**src/rtl/btn_pkg.sv**
```systemverilog
// Shared definitions for push-button input stages: FSM encodings, default
// 100 MHz timing constants and a counter-width helper.
package btn_pkg;

  typedef enum logic [1:0] {
    ST_IDLE       = 2'd0,
    ST_DB_PRESS   = 2'd1,
    ST_HELD       = 2'd2,
    ST_DB_RELEASE = 2'd3
  } btn_state_e;

  // Defaults for a 100 MHz clock: 10 ms debounce, 500 ms first repeat, 100 ms repeat period
  localparam int unsigned DEF_DEBOUNCE_CYCLES = 1000000;
  localparam int unsigned DEF_REPEAT_DELAY    = 50000000;
  localparam int unsigned DEF_REPEAT_PERIOD   = 10000000;

  // Bits needed to count 0..n-1, never less than one bit
  function automatic int unsigned cnt_width(input int unsigned n);
    return (n < 2) ? 1 : $clog2(n);
  endfunction

endpackage

```
**src/rtl/two_ff_sync.sv**
```systemverilog
// Generic 1-bit two-flop synchroniser for asynchronous board inputs.
module two_ff_sync (
  input  logic clk,
  input  logic reset_n,
  input  logic d_i,
  output logic q_o
);

  logic s1_q;
  logic s2_q;

  // Metastability chain: only s2 is safe to use downstream
  always_ff @(posedge clk or negedge reset_n) begin
    if (!reset_n) begin
      s1_q <= 1'b0;
      s2_q <= 1'b0;
    end else begin
      s1_q <= d_i;
      s2_q <= s1_q;
    end
  end

  assign q_o = s2_q;

endmodule

```
**src/rtl/button_pulse_gen.sv**
```systemverilog
// Push-button front end: synchronise, debounce, and emit a one-cycle pulse
// per confirmed press. Optional auto-repeat while held is enabled by
// defining AUTO_REPEAT_EN.
module button_pulse_gen
  import btn_pkg::*;
#(
  parameter int unsigned DEBOUNCE_CYCLES = DEF_DEBOUNCE_CYCLES,
  parameter int unsigned REPEAT_DELAY    = DEF_REPEAT_DELAY,
  parameter int unsigned REPEAT_PERIOD   = DEF_REPEAT_PERIOD
) (
  input  logic clk,
  input  logic reset_n,
  input  logic btn_in,
  output logic pulse,
  output logic btn_level
);

  localparam int unsigned CNT_W = cnt_width(DEBOUNCE_CYCLES);
  localparam logic [CNT_W-1:0] DB_LAST = CNT_W'(DEBOUNCE_CYCLES - 1);

  // Reject nonsensical timing at elaboration
  if (DEBOUNCE_CYCLES < 2 || REPEAT_DELAY < 1 || REPEAT_PERIOD < 1) begin : g_bad_params
    $error("button_pulse_gen: invalid timing parameters");
  end

  btn_state_e       state_q, state_d;
  logic [CNT_W-1:0] cnt_q, cnt_d;
  logic             pulse_q;
  logic             level_q, level_d;
  logic             btn_s2;
  logic             press_c;
  logic             rpt_fire_c;

  two_ff_sync u_sync (
    .clk     (clk),
    .reset_n (reset_n),
    .d_i     (btn_in),
    .q_o     (btn_s2)
  );

  // Debounce FSM: next state, counter and debounced level
  always_comb begin
    state_d = state_q;
    cnt_d   = cnt_q;
    level_d = level_q;
    press_c = 1'b0;
    unique case (state_q)
      ST_IDLE: begin
        if (btn_s2) begin
          state_d = ST_DB_PRESS;
          cnt_d   = '0;
        end
      end
      ST_DB_PRESS: begin
        if (!btn_s2) begin
          state_d = ST_IDLE;
          cnt_d   = '0;
        end else if (cnt_q == DB_LAST) begin
          state_d = ST_HELD;
          cnt_d   = '0;
          level_d = 1'b1;
          press_c = 1'b1;
        end else begin
          cnt_d = cnt_q + CNT_W'(1);
        end
      end
      ST_HELD: begin
        if (!btn_s2) begin
          state_d = ST_DB_RELEASE;
          cnt_d   = '0;
        end
      end
      ST_DB_RELEASE: begin
        if (btn_s2) begin
          state_d = ST_HELD;
          cnt_d   = '0;
        end else if (cnt_q == DB_LAST) begin
          state_d = ST_IDLE;
          cnt_d   = '0;
          level_d = 1'b0;
        end else begin
          cnt_d = cnt_q + CNT_W'(1);
        end
      end
      default: begin
        state_d = ST_IDLE;
        cnt_d   = '0;
      end
    endcase
  end

  // FSM state, counter and registered outputs
  always_ff @(posedge clk or negedge reset_n) begin
    if (!reset_n) begin
      state_q <= ST_IDLE;
      cnt_q   <= '0;
      pulse_q <= 1'b0;
      level_q <= 1'b0;
    end else begin
      state_q <= state_d;
      cnt_q   <= cnt_d;
      pulse_q <= press_c | rpt_fire_c;
      level_q <= level_d;
    end
  end

`ifdef AUTO_REPEAT_EN
  localparam int unsigned RPT_MAXV = (REPEAT_DELAY > REPEAT_PERIOD) ? REPEAT_DELAY : REPEAT_PERIOD;
  localparam int unsigned RPT_W    = cnt_width(RPT_MAXV);
  localparam logic [RPT_W-1:0] RD_LAST = RPT_W'(REPEAT_DELAY - 1);
  localparam logic [RPT_W-1:0] RP_LAST = RPT_W'(REPEAT_PERIOD - 1);

  logic [RPT_W-1:0] rpt_q, rpt_d;
  logic             rep_phase_q, rep_phase_d;
  logic             rpt_hit_c;

  // Repeat timer: first interval REPEAT_DELAY, then REPEAT_PERIOD; frozen while debouncing a release
  always_comb begin
    rpt_d       = rpt_q;
    rep_phase_d = rep_phase_q;
    rpt_fire_c  = 1'b0;
    rpt_hit_c   = 1'b0;
    if (state_q == ST_IDLE || press_c) begin
      rpt_d       = '0;
      rep_phase_d = 1'b0;
    end else if (state_q == ST_HELD) begin
      rpt_hit_c = rep_phase_q ? (rpt_q == RP_LAST) : (rpt_q == RD_LAST);
      if (rpt_hit_c) begin
        rpt_d       = '0;
        rep_phase_d = 1'b1;
        rpt_fire_c  = !pulse_q;
      end else begin
        rpt_d = rpt_q + RPT_W'(1);
      end
    end
  end

  // Repeat timer registers
  always_ff @(posedge clk or negedge reset_n) begin
    if (!reset_n) begin
      rpt_q       <= '0;
      rep_phase_q <= 1'b0;
    end else begin
      rpt_q       <= rpt_d;
      rep_phase_q <= rep_phase_d;
    end
  end
`else
  assign rpt_fire_c = 1'b0;
`endif

  assign pulse     = pulse_q;
  assign btn_level = level_q;

endmodule

```
**config.mk**
```make
export PLATFORM = asap7
export DESIGN_NAME = button_pulse_gen
export DESIGN_NICKNAME = d
export VERILOG_FILES = /design/src/rtl/btn_pkg.sv /design/src/rtl/two_ff_sync.sv /design/src/rtl/button_pulse_gen.sv
export SDC_FILE = /design/constraint.sdc
export NUM_CORES = 1
export LEC_CHECK = 0
export BUFFER_PORTS_ARGS = -buffer_cell BUFx2_ASAP7_75t_R
export CAP_MARGIN = 20
export CORE_ASPECT_RATIO = 1.75
export CORE_UTILIZATION = 61
export CORNER = BC
export DETAILED_ROUTE_END_ITERATION = 8
export PLACE_DENSITY_LB_ADDON = 0.05
export SYNTH_ARGS = -nofsm -noshare
export SYNTH_HDL_FRONTEND = slang
export SYNTH_SLANG_ARGS = --single-unit
```
**constraint.sdc**
```tcl
# times in ps, capacitances in fF
create_clock -name clk -period 240 [get_ports clk]
set_input_delay 12 -clock clk [delete_from_list [all_inputs] [get_ports clk]]
set_output_delay 12 -clock clk [all_outputs]
set_load 10 [all_outputs]
```
# After elaboration in Yosys (flattened, before gate mapping)
# Cells that the tools add are included.
[op_classes]
div_mod_pow = 0
order_cmp = 0
n_mul = 0
eq_ne = 12
muxes = 21
n_addsub = 1
reduce_logical = 5
n_bitwise = 0
shifts = 0
[op_table]
columns = ["op", "count"]
rows = [
  ["two-way mux 20 bit", 5],
  ["one-hot mux 20 bit (4 select lines)", 1],
  ["adder 20 x 1 -> 20 bit, second input constant", 1],
  ["== test 20 bit, second input constant", 1],
  ["two-way mux 2 bit", 6],
  ["inequality test 2 bit, second input constant", 4],
  ["one-hot mux 2 bit (4 select lines)", 1],
  ["two-way mux 1 bit", 7],
  ["AND reduction 5 bit", 1],
  ["== test 2 bit, second input constant", 2],
  ["inequality test 2 x 1 -> 1 bit, second input constant", 2],
  ["AND reduction 4 bit", 1],
  ["inequality test 3 x 2 -> 1 bit, second input constant", 1],
  ["inequality test 3 bit, second input constant", 1],
  ["== test 2 x 1 -> 1 bit, second input constant", 1],
  ["logical NOT 2 bit", 1],
  ["one-hot mux 1 bit (2 select lines)", 1],
  ["AND reduction 2 bit", 1],
  ["nonzero test 2 bit", 1],
]
[totals]
n_memories = 0
ram_bits = 0
inputBits = 3
ff_bits = 26
elab_cells = 45
rom_bits = 0
latch_bits = 0

# Longest topological paths before layout
# Gate-level depths: netlist (run 1).
[logic_depth]
word_depth = 4
ltp_mapped = 6
mapped_depth_nobuf = 4

# Cells and area by module
# Synthesis (run 1) repeated with hierarchy kept, for this count alone.
[unflattened]
hier_cells = 145
hier_area_um2 = 21.360
[by_module_without_submodules]
columns = ["module", "area_each_um2", "instances", "cells_each", "seq_area_each_um2"]
rows = [
  ["button_pulse_gen", 20.412, 1, 140, 9.098],
  ["two_ff_sync", 0.948, 1, 5, 0.758],
]

# Least setup slack after synthesis (run 1)
# OpenSTA, ideal clock, no wires.
[synth_path]
path_kind = "reg-to-reg"
from = "register cnt_q[2]"
to = "register cnt_q[5]"
slack_ps = 48.0
stages_incl_launch_ff = 7
arrival_ps = 177.1
setup_time_ps = 14.9
n_path_buf = 2
path_cell_list = "DFFASRHQNx1 -> OR2x2 -> BUFx2 -> AO211x2 -> OA31x2 -> BUFx6f -> AND3x1"
[synth_between]
elab_chain_cells = 4
word_cells_on_any_way = 6
classes_between = "1 x add/sub; 1 x eq/ne; 4 x mux"
[synth_rtl]
columns = ["item", "line_no", "rtl"]
rows = [
  ["start: declaration", "button_pulse_gen.sv:27", "logic [CNT_W-1:0] cnt_q, cnt_d;"],
  ["start signal: assignment", "button_pulse_gen.sv:101", "cnt_q <= cnt_d;"],
  ["adder 20 x 1 -> 20 bit / == test 20 bit (equally long branches)", "-", ""],
  ["two-way mux 20 bit *", "button_pulse_gen.sv:58, button_pulse_gen.sv:77", ""],
  ["two-way mux 20 bit, on equally long branches", "button_pulse_gen.sv:74, button_pulse_gen.sv:55", ""],
  ["one-hot mux 20 bit (4 select lines) *", "button_pulse_gen.sv:47", "unique case (state_q)"],
]
# Every way passes the cells marked *; elsewhere a longest branch is shown, timed or not.
# A chain may end at the register's enable or synchronous reset.

# Worst setup path in the final report (run 1)
[layout_path]
from = "register state_q[1]"
to = "register cnt_q[13]"
[layout_between]
elab_chain_cells = 3
word_cells_on_any_way = 8
classes_between = "5 x eq/ne; 1 x mux; 2 x reduce/logical"
[layout_rtl]
columns = ["item", "line_no", "rtl"]
rows = [
  ["start: declaration", "button_pulse_gen.sv:26", "btn_state_e state_q, state_d;"],
  ["start signal: assignment", "button_pulse_gen.sv:100", "state_q <= state_d;"],
  ["== test 2 bit / logical NOT 2 bit (equally long branches)", "button_pulse_gen.sv:47", ""],
  ["inequality test 2 bit (no line) / inequality test 2 x 1 -> 1 bit (equally long branches)", "-", ""],
  ["AND reduction 2 bit (no line)", "-", ""],
]
# Several ways; a longest one is shown, not always the timed one.

==> results of run 1 <==
-- metrics by stage --
stage               utilization [%]  setup slack [ps]  instances  hold slack (ps)  area [um2]
floorplan                         -              48.0        174            -4.90        23.2
global placement               70.4              45.3        230             13.1        24.7
detailed placement             70.4              43.0        230             13.1        24.7
CTS                            72.1              39.7        238             5.88        25.3
global route                   72.1              33.4        238             3.33        25.3
finish                         72.1              36.5        238             1.34        25.3
-- cells in the final DEF (no fill, tap or decap) --
master / Yosys / final
AO31x2_ASAP7_75t_R: 4 / 4
NAND3x1_ASAP7_75t_R: 1 / 1
OR4x1_ASAP7_75t_R: 6 / 6
DFFASRHQNx1_ASAP7_75t_R: 26 / 26
AND5x1_ASAP7_75t_R: 1 / 1
OAI21x1_ASAP7_75t_R: 8 / 8
OA31x2_ASAP7_75t_R: 1 / 1
AOI211x1_ASAP7_75t_R: 2 / 2
AND3x1_ASAP7_75t_R: 11 / 11
OR5x1_ASAP7_75t_R: 3 / 3
OR3x1_ASAP7_75t_R: 9 / 9
INVx1_ASAP7_75t_R: 19 / 19
BUFx3_ASAP7_75t_R: 0 / 1
OR2x2_ASAP7_75t_R: 5 / 5
OA21x2_ASAP7_75t_R: 2 / 2
NOR2x1_ASAP7_75t_R: 6 / 6
OA211x2_ASAP7_75t_R: 9 / 9
TIEHIx1_ASAP7_75t_R: 1 / 26
XOR2x2_ASAP7_75t_R: 1 / 1
AND4x1_ASAP7_75t_R: 5 / 5
AO211x2_ASAP7_75t_R: 1 / 1
NOR3x1_ASAP7_75t_R: 2 / 2
BUFx2_ASAP7_75t_R: 6 / 12
NAND2x1_ASAP7_75t_R: 3 / 3
AO21x1_ASAP7_75t_R: 8 / 8
XNOR2x2_ASAP7_75t_R: 4 / 4
AND2x2_ASAP7_75t_R: 4 / 4
-- worst max-delay path: stages (launching register included) --
cell and delay [ps]:
DFFASRHQNx1_ASAP7_75t_R 56, XNOR2x2_ASAP7_75t_R 41, XNOR2x2_ASAP7_75t_R 25, OA31x2_ASAP7_75t_R 37
AND3x1_ASAP7_75t_R 26
-- routing by layer --
| metal | vias to the layer above | share of wire [%] | GRT usage [%] |
|---|---|---|---|
| M3 | 77 | 61 | 17.9 |
| M5 | 0 | 1.3 | 1.65 |
| M2 | 843 | 31 | 14.0 |
| M7 | - | 0 | 0 |
| M6 | 0 | 0 | 0 |
| M1 | 565 | - | - |
| M4 | 7 | 5.9 | 1.04 |
-- sequential cells by signal (all words and copies together), names as in the netlist --
register and cells:
pulse 1, cnt_q 20, btn_level 1, u_sync.q_o 1, state_q 2, u_sync.s1_q 1
-- timing repair --
action | 4_1_cts | 5_1_grt
endpoints found under the setup margin | 0 | 0
resized for setup | 0 | 0
hold endpoints to repair | 27 | 0
hold buffers | 5 | 0
-- worst max path at each step --
| stage | slack [ps] | endpoint | cells after the start | startpoint |
|---|---|---|---|---|
| 6_report | 36 | cnt_q[13] | 4 | state_q[1] |
| 4_1_cts | 40 | cnt_q[13] | 4 | state_q[1] |
| 5_1_grt | 33 | cnt_q[13] | 4 | state_q[1] |
| 2_1_floorplan | 48 | cnt_q[5] | 6 | cnt_q[2] |
| 3_5_place_dp | 43 | cnt_q[13] | 4 | state_q[1] |
| 3_3_place_gp | 45 | cnt_q[13] | 4 | state_q[1] |
-- report_power, final --
group | internal, uW | switching, uW
Clock | 17.2 | 46.7
Sequential | 96.6 | 3.51
Combinational | 7.77 | 15.1
-- cell type report --
class,count,area (um2),share of cell area (%)
Inverter,19,0.831,3.29
Tie cell,26,1.14,4.50
Timing Repair Buffer,10,0.744,2.94
Tap cell,58,1.69,6.69
Clock buffer,3,0.219,0.865
Multi-Input combinational cell,96,10.8,42.8
Sequential cell,26,9.86,39.0
-- cells by family (layout without fill, tap and decap cells) --
group	Yosys count	after routing	synth area share, %
buffers and inverters	26	32	6.39
DFF	26	26	44.5
other	1	26	0.198
and+or+nand+nor	56	56	24.4
xor gates and xnor gates	5	5	3.62
AOI/OAI and AO/OA	35	35	20.9
==> results.md, run 1 <==
Routing:
- The M3 layer wire length in the routed design is 231 um.
- The detailed-router iteration count before antenna repair is 2.
- Dividing the detail-routed wire length by the instance count gives roughly 1.6 um.
- The M4 wirelength from detailed routing is approximately 22 um.
- The M2 wire length is roughly 120 um.
- The via count of the routed design is between 1,000 and 1,500.
- The residual antenna-violating net count after detailed routing is 0.
- The number of vias per cell after detailed routing is between 6 and 7.
- After detailed routing, the number of remaining DRC violations is 0.
- In this run, the number of DRC markers left after iteration 0 of detailed routing was between 80 and 90.
- For this block, the routed nets add up to 376 um of wire.

STA:
- Headroom to the max-slew limit came out at a little under three quarters.
- Setup total negative slack on the finished layout was measured at 0 ps.
- The hold violation count in the final report came to 0.
- The total count of max-transition violations in the final report came to 0.
- The highest attainable clock frequency is approximately 4900 MHz.
- The final critical path takes up a little over four fifths of the cycle.
- The setup clock skew after layout is ~5 ps.
- Setup violations remaining at the end of the flow were counted as 0.
- The measured slew at the worst slew-check pin is 90.4 ps.
- The shortest period the worst path allows is between 200 and 250 ps.
- Setup repair after global routing left no endpoint under its margin.

Worst setup path:
- The required time of the critical path is 265 ps.
- The worst flop-to-flop path startpoint is state_q[1].
- The category of the most critical setup path is reg2reg.
- Setup slack on the worst reg-to-reg path comes out at between 30 and 40 ps.
- The worst setup path is captured at a flop.
- The endpoint identified for the worst register-to-register timing path is cnt_q[13].
- The worst setup path is launched from a flop.
- The data arrival at the endpoint of the critical path is between 200 and 250 ps.
- In this run the worst path has a maximum fanout of 19.
- The number of cells on the worst reg-to-reg path is 4.

Logic synthesis:
- DFFASRHQNx1_ASAP7_75t_R takes more of the synthesized area than any other cell.
- A synthesized cell averages 0.149 um2.
- The flip-flop and latch count after synthesis is 26.
- Ranked by total cell area, the synthesized netlist is headed by DFFASRHQNx1_ASAP7_75t_R, OA211x2_ASAP7_75t_R, AND3x1_ASAP7_75t_R.
- By count the netlist is led by DFFASRHQNx1_ASAP7_75t_R, INVx1_ASAP7_75t_R, AND3x1_ASAP7_75t_R.
- The number of library cell types mapped by synthesis is 27.
- The most frequent cell after synthesis is DFFASRHQNx1_ASAP7_75t_R.
- The cell area that synthesis handed to floorplanning was 22.1 um2.
- Sequential elements use 44.5% of the synthesized area.
- For this run, the number of Yosys warnings is 1.
- The most used flip-flop cell after synthesis is DFFASRHQNx1_ASAP7_75t_R.
- The number of standard cells after synthesis is approximately 150.
- After synthesis, the largest area contributor takes up around 45% of total cell area.
- In the synthesized netlist the async set-or-reset flop fraction comes to 100%.

Floorplan:
- The die covers 65.3 um2.
- The total core area is around 35 um2.
- Measured along the y axis, the die boundary spans between 9 and 10 um.
- The initial utilization of the core area, before any placement, comes to between 60% and 70%.
- The die is about 6.6 um wide.
- Pin placement for this block handled 5 I/O pins.
- The standard-cell row count is 29.

Layout:
- The fraction of layout instances using a drive strength above 1 is about 24%.
- Fill cells in the final layout number 183.
- The final antenna diode count is 0.
- In the final design database the tool counted 185 nets.
- Relative to the synthesized area, the layout overhead comes to 14.3%.

Clocking:
- The worst-case clock buffer depth is 2.
- The TritonCTS clock tree is built.
- The depth of the CTS H-tree is 1.
- Post-CTS timing repair inserted 0 buffers for setup.
- The clock latency reported for the late side of the worst-skew pair is around 38 ps.
- After clock tree synthesis, the clock-pin slew on the worst setup and hold paths is about 32 ps.
- The tree built by TritonCTS fans out to 26 sinks.
- In this run the clock root is driven by a BUFx2_ASAP7_75t_R.
- In this run, CTS created clock tree buffers numbering 3.

Global routing:
- The overall global routing resource usage is under 10%.
- The wire length of the first global-routing pass is approximately 620 um.
- Entering global routing, the biggest net connects 27 pins.
- The via count of the first global-routing pass is ~1,400.
- For this run the aggregate overflow at the end of global routing stands at 0.

Placement:
- The detailed placer's ending HPWL is approximately 280 um.
- The routability-driven placement congestion ratio is 0.532.
- Input and output buffers added on the ports amount to 4.

Hold path:
- The worst hold path belongs to the class in2async.

Power and ir drop:
- For this design the static power due to leakage is roughly 0.011 uW.
- VDD sags by at most 3.22 mV.
- The total power consumption of the routed design is ~190 uW.
- For this design the ratio of total power to cell area is 7390 mW/mm2.

Flow run:
- Across the run, the number of max-cap violations was 0.

Status:
- The run finished with clean final reports.
No activity file was read; power rests on OpenSTA's default activity.
==> run 2: changes to the inputs <==
- clock period: 240 -> 200 ps (I/O delays scaled with it)
==> results.md, run 2 (synthesis gave the netlist of run 1 again) <==
Routing:
- Across all layers, the routed design uses around 1,500 vias.
- Dividing the detail-routed wire length by the instance count gives about 1.5 um.
- The number of violations reported at the end of detailed-routing iteration 0 is 49.
- For this run, design rule violations remaining after detail routing come to 0.
- The first TritonRoute pass finished after 4 iterations.
- After detailed routing, the total wire length is 388 um.
- The count of nets left with antenna violations once routing finished came out at 0.
- The number of vias per cell after detailed routing is between 5 and 6.

Status:
- The flow ran to the end, and the final reports show no timing, DRC or antenna violations.

Floorplan:
- The number of top-level pins is 5.
- After floorplanning, the core was sized to cover ~35 um2.
- From left edge to right edge, the die measures roughly 6.6 um.
- The initial utilization of the core area, before any placement, comes to 63.1%.
- The standard-cell row count is 29.
- The die covers 65.3 um2.
- The die is 9.97 um tall.

Worst setup path:
- The category of the most critical setup path is reg2reg.
- For the worst setup path, the data arrival time is between 200 and 250 ps.
- STA classifies the critical path endpoint as a flop.
- Data on the critical path is required at its endpoint by between 200 and 250 ps.
- In this run the register-to-register setup slack is ~3.5 ps.
- The largest fanout of any net on the critical path is 19.
- The worst setup path is launched from a flop.

STA:
- Across the routed clock network, the largest skew measured is 3.57 ps.
- The shortest period the worst path allows is between 150 and 200 ps.
- The slack of the critical path is ~3.5 ps.
- The total count of max-transition violations in the final report came to 0.
- The relative max-transition margin is approximately 74%.
- The measured slew at the worst slew-check pin is roughly 84 ps.
- The hold violation count in the final report came to 0.
- The final sum of negative setup slack is 0 ps.
- The count of endpoints failing setup in the final report is 0.
- Static timing analysis puts the maximum clock frequency at between 5000 and 6000 MHz.
- Setup repair after global routing left no endpoint under its margin.
- Of the available clock period, the critical path in the final layout requires 98.3%.

Power and ir drop:
- In this run, flip-flops and latches consume a little under half of the power.
- The internal power of the cells totals about 170 uW.
- The design draws 250 uW.
- The power density over the cells is a little over 9000 mW/mm2.
- The worst voltage drop across the vdd grid is ~4.4 mV.
- The total leakage power is between 0.01 and 0.015 uW.
- The switching fraction of total power is between 30% and 40%.
- Summed over all nets, the switching power comes to about 80 uW.
- The part of the total power dissipated in combinational logic is around an eighth.
- The clock network is responsible for 40.2% of the overall power.

Layout:
- The post-layout instance count excluding filler cells is between 200 and 300.
- The largest registers in the layout are cnt_q: 20 flops, state_q: 2 flops.
- 0 antenna diodes ended up in the layout.
- In the layout the commonest cells are DFFASRHQNx1_ASAP7_75t_R, TIEHIx1_ASAP7_75t_R, INVx1_ASAP7_75t_R.
- The register with the most flip-flops in the layout has 20 of them.
- The number of nets in the final layout is 200.
- In the final layout, the share of cells above drive strength 1 is 30.6%.
- The most flop-heavy register is cnt_q.
- The total of fill cells in the finished design is around 180.
- Summing all non-filler instances in the final layout gives an area of 26.8 um2.
- The area added between synthesis and finish is 21.0%.

Clocking:
- In this run the clock root is driven by a BUFx2_ASAP7_75t_R.
- The clock reaches the later pin of the worst-skew pair after ~37 ps.
- The clock passes through at most 2 buffers.
- CTS saw 26 sinks.
- CTS built an H-tree with a depth of 1.
- The clock-pin slew reported for the worst setup and hold paths after clock tree synthesis is approximately 32 ps.
- TritonCTS built the clock tree.
- The total CTS buffers is 3.

Placement:
- The placed cell area is 26.0 um2.
- The HPWL after detailed placement is 298 um.
- OpenSTA, run right after detailed placement, puts the worst setup slack at around 9.5 ps.
- The count of buffers from port buffering is 4.
- The number of placed instances, taps included is ~250.
- The routability-driven placement congestion ratio is between 0.5 and 0.6.

Global routing:
- Entering global routing, the biggest net connects 27 pins.
- The via count of the first global-routing pass is ~1,600.
- The sum of overflow across all layers after global routing is 0.
- The overall global routing resource usage is under 10%.
- The wire length of the first global-routing pass is 665 um.

Flow run:
- The tool flagged a number of max-cap violations equal to 0.

Hold path:
- In this run the worst hold path is classified as in2async.
[run 2: cell count changes in the layout (fill, tap and decap cells not counted)]
cell / before / now
BUFx3_ASAP7_75t_R: 1 / 16
BUFx8_ASAP7_75t_R: 0 / 1
[run 2: path summary, 6_finish.rpt]
check	from	to	cells past startpoint
max in group asynchronous	reset_n	cnt_q[18]	3
min	reset_n	cnt_q[2]	3
min reg2reg	u_sync.s1_q	u_sync.q_o	1
max	state_q[1]	cnt_q[8]	4
min in group clk	btn_in	u_sync.s1_q	4
max reg2reg	state_q[1]	cnt_q[8]	4
[run 2: repair_timing]
item	in CTS	in global routing
hold buffers	5	0
endpoints found under the setup margin	0	0
gates resized for setup	0	0
setup buffers	0	0
hold endpoints to repair	27	0
[run 2: per-layer routing]
metal,part of all wire (%),vias up,wire length (um),global-route usage (%)
M6,0,0,0,0
M3,62,83,239,19.2
M1,-,596,-,-
M7,0,-,0,0
M4,7.0,8,27,1.04
M2,30,830,115,14.9
M5,1.5,0,6,2.16
[run 2: worst max-delay path: stages (launching register included)]
cell	delay, ps
DFFASRHQNx1_ASAP7_75t_R	52
XNOR2x2_ASAP7_75t_R	35
XNOR2x2_ASAP7_75t_R	28
OA31x2_ASAP7_75t_R	36
OA211x2_ASAP7_75t_R	38
[run 2: power groups by stage]
stage / clock network, uW / registers (uW) / logic, uW
detailed placement: 0 / 123 / 28.4
global placement: 0 / 123 / 27.8
global route: 107 / 119 / 32.4
floorplan: 0 / 122 / 22.6
CTS: 101 / 119 / 30.6
finish: 101 / 119 / 31.0
[run 2: stage by stage]
stage               hold slack, ps  util (%)
floorplan                    -6.90         -
global placement              11.1      74.2
detailed placement            11.2      74.2
CTS                           3.88      76.3
global route                  2.47      76.3
finish                        2.66      76.3
[run 2: cell type report]
cell class	count	area [um2]	area share (%)
clock buffers	4	0.394	1.47
inverters	19	0.831	3.10
multi-input cells	96	10.8	40.4
flip-flops and latches	26	9.86	36.8
well taps	58	1.69	6.31
tie cells	26	1.14	4.25
repair buffers	25	2.06	7.68
==> run 3: changes to the inputs <==
- clock period: 200 -> 225 ps (I/O delays scaled with it)
==> results.md, run 3 (synthesis gave the netlist of run 1 again) <==
Global routing:
- The pin count of the biggest net entering global routing is 27.
- The via count of the first global-routing pass is about 1,400.
- The sum of overflow across all layers after global routing is 0.
- In the global route stage, overall resource usage came out at about 7.3%.
- The wire length of the first global-routing pass is 605 um.

Routing:
- For this block, the routed nets add up to about 380 um of wire.
- Detailed routing placed a total of between 15 and 20 um of wire on M4.
- After the first detailed-routing iteration, the DRC count stood at 27.
- In this run the top signal layer used is M5.
- In the final routing, the length of wire on M2 measures approximately 110 um.
- The detail route stage leaves a number of antenna-violating nets equal to 0.
- Using the TritonRoute via totals, the vias-per-cell ratio works out to 6.25.
- The routed design uses approximately 240 um of M3 wire.
- The first TritonRoute pass finished after 2 iterations.
- For this run, design rule violations remaining after detail routing come to 0.
- Across all layers, the routed design uses roughly 1,500 vias.
- After detailed routing, the average wire length per cell comes to roughly 1.6 um.

Floorplan:
- The floorplan has 29 rows.
- The total core area is 35.1 um2.
- The die outline width is ~6.6 um.
- The number of top-level pins is 5.
- The die covers about 65 um2.
- The die is about 10 um tall.
- For this configuration, the core starts out at a cell density of between 60% and 70%.

STA:
- The final sum of negative setup slack is 0 ps.
- The hold violation count in the final report came to 0.
- The worst pin sits at a relative slew slack of 73.5%.
- The total count of max-transition violations in the final report came to 0.
- At the pin with the least slew margin, the transition time is 84.7 ps.
- The count of endpoints failing setup in the final report is 0.
- Setup repair after global routing left no endpoint under its margin.
- The highest attainable clock frequency is between 4000 and 5000 MHz.
- Final hold analysis gives a worst-case slack of ~2.8 ps.
- The setup clock skew after layout is 3.22 ps.
- The routed design could run at a clock period as short as 203 ps.
- Of the available clock period, the critical path in the final layout requires 90.4%.

Worst setup path:
- The data arrival at the endpoint of the critical path is 230 ps.
- STA classifies the critical path endpoint as a flop.
- The delay of the slowest critical-path stage is approximately 57 ps.
- The category of the most critical setup path is reg2reg.
- The number of buffers and inverters on the critical path is 0.
- Counting buffers and inverters, the worst setup path is 4 cells deep.
- The cell with the most instances on the worst path is XNOR2x2_ASAP7_75t_R.
- Of all nets on the critical path, the largest fanout is 19.
- The critical path goes through XNOR2x2 -> XNOR2x2 -> OA31x2 -> AND3x1.
- In this design, the largest share of critical-path delay is due to XOR/XNOR gates.
- The sort of element at the start of the critical path is a flop.
- The required time of the critical path is around 250 ps.
- The cell at the slowest stage of the critical path is DFFASRHQNx1_ASAP7_75t_R.
- Counting cells, the worst reg-to-reg path comes to 4.

Clocking:
- Clock tree synthesis selected as its root buffer the cell BUFx2_ASAP7_75t_R.
- The number of gates resized after CTS was 0.
- TritonCTS built the clock tree.
- The clock latency reported for the late side of the worst-skew pair is ~37 ps.
- The worst-case clock buffer depth is 2.
- The clock sink count is 26.
- The depth of the CTS H-tree is 1.
- Clock-pin slew was measured on the worst setup and hold paths at 32 ps.
- The total CTS buffers is 3.

Layout:
- The utilization after layout is between 70% and 80%.
- The post-route netlist has a little over a quarter of its cells at a drive strength greater than 1.
- The most flop-heavy register is cnt_q.
- The number of nets in the final layout is between 150 and 200.
- The total area of multi-input combinational cells is ~11 um2.
- The top cell types in the final layout, fill and taps aside, are DFFASRHQNx1_ASAP7_75t_R, TIEHIx1_ASAP7_75t_R, INVx1_ASAP7_75t_R.
- 0 antenna diodes ended up in the layout.
- The largest registers in the layout are cnt_q: 20 flops, state_q: 2 flops.
- The total of fill cells in the finished design is 182.
- The number of flip-flops under the largest register name is 20.
- Compared with the post-synthesis result, the final layout area differs by 16.3%.
- In the final layout, flip-flops and latches occupy a little under 10 um2.

Status:
- The run finished with clean final reports.

Hold path:
- The classification of the worst-slack hold path is in2async.

Placement:
- The count of buffers from port buffering is 4.
- Routability-driven placement finished with a final weighted congestion of between 0.5 and 0.6.
- The HPWL after detailed placement is 285 um.

Power and ir drop:
- The total leakage power is between 0.01 and 0.015 uW.
- The worst voltage drop across the vdd grid is around 3.4 mV.
- The power density over the cells is between 8000 and 9000 mW/mm2.

Flow run:
- Max-cap violations in this run came to 0.
## run 3: cell types whose count changed in the layout (fill, tap and decap cells not counted)
cell               before  now
BUFx3_ASAP7_75t_R      16    4
## run 3: final timing paths
path                                to  slack (ps)         from
max in group asynchronous   state_q[1]         199      reset_n
min in group clk           u_sync.s1_q           5       btn_in
hold reg to reg             u_sync.q_o          32  u_sync.s1_q
setup / recovery             cnt_q[13]          22   state_q[1]
setup reg to reg             cnt_q[13]          22   state_q[1]
hold / removal                cnt_q[5]           3      reset_n
## run 3: final cells by class
cell class              instances  share of cell area (%)
repair buffers                 13                    3.91
inverters                      19                    3.23
clock buffers                   4                    1.53
multi-input cells              96                    42.0
tie cells                      26                    4.42
flip-flops and latches         26                    38.3
well taps                      58                    6.57
## run 3: tightest hold or removal path, cell delays in order
cell and delay [ps]:
BUFx2_ASAP7_75t_R 10, BUFx2_ASAP7_75t_R 11, BUFx2_ASAP7_75t_R 38
## run 3: repair_timing
action,in CTS,in global routing
setup buffers,0,0
hold buffers,5,0
endpoints found under the hold margin,27,0
## run 3: layer usage
| metal | track usage (%) | vias to the layer above |
|---|---|---|
| M1 | - | 572 |
| M2 | 13.3 | 860 |
| M3 | 18.2 | 71 |
| M4 | 0.913 | 10 |
| M5 | 1.97 | 0 |
| M6 | 0 | 0 |
| M7 | 0 | - |
## run 3: stage by stage
stage                     instance area, um2  total power (uW)  setup WS (ps)  instances
after global placement                  25.0               132           30.7        233
final                                   25.7               221           21.6        242
after global routing                    25.7               228           18.0        242
after floorplan                         23.2               129           33.0        174
after CTS                               25.7               221           25.4        242
after detailed placement                25.0               132           28.8        233
## run 3: where the power goes
| group | total, uW | internal [uW] | switching [uW] |
|---|---|---|---|
| Combinational | 24.3 | 8.29 | 16.0 |
| Clock | 90.3 | 38.4 | 51.9 |
| Sequential | 107 | 103 | 3.76 |
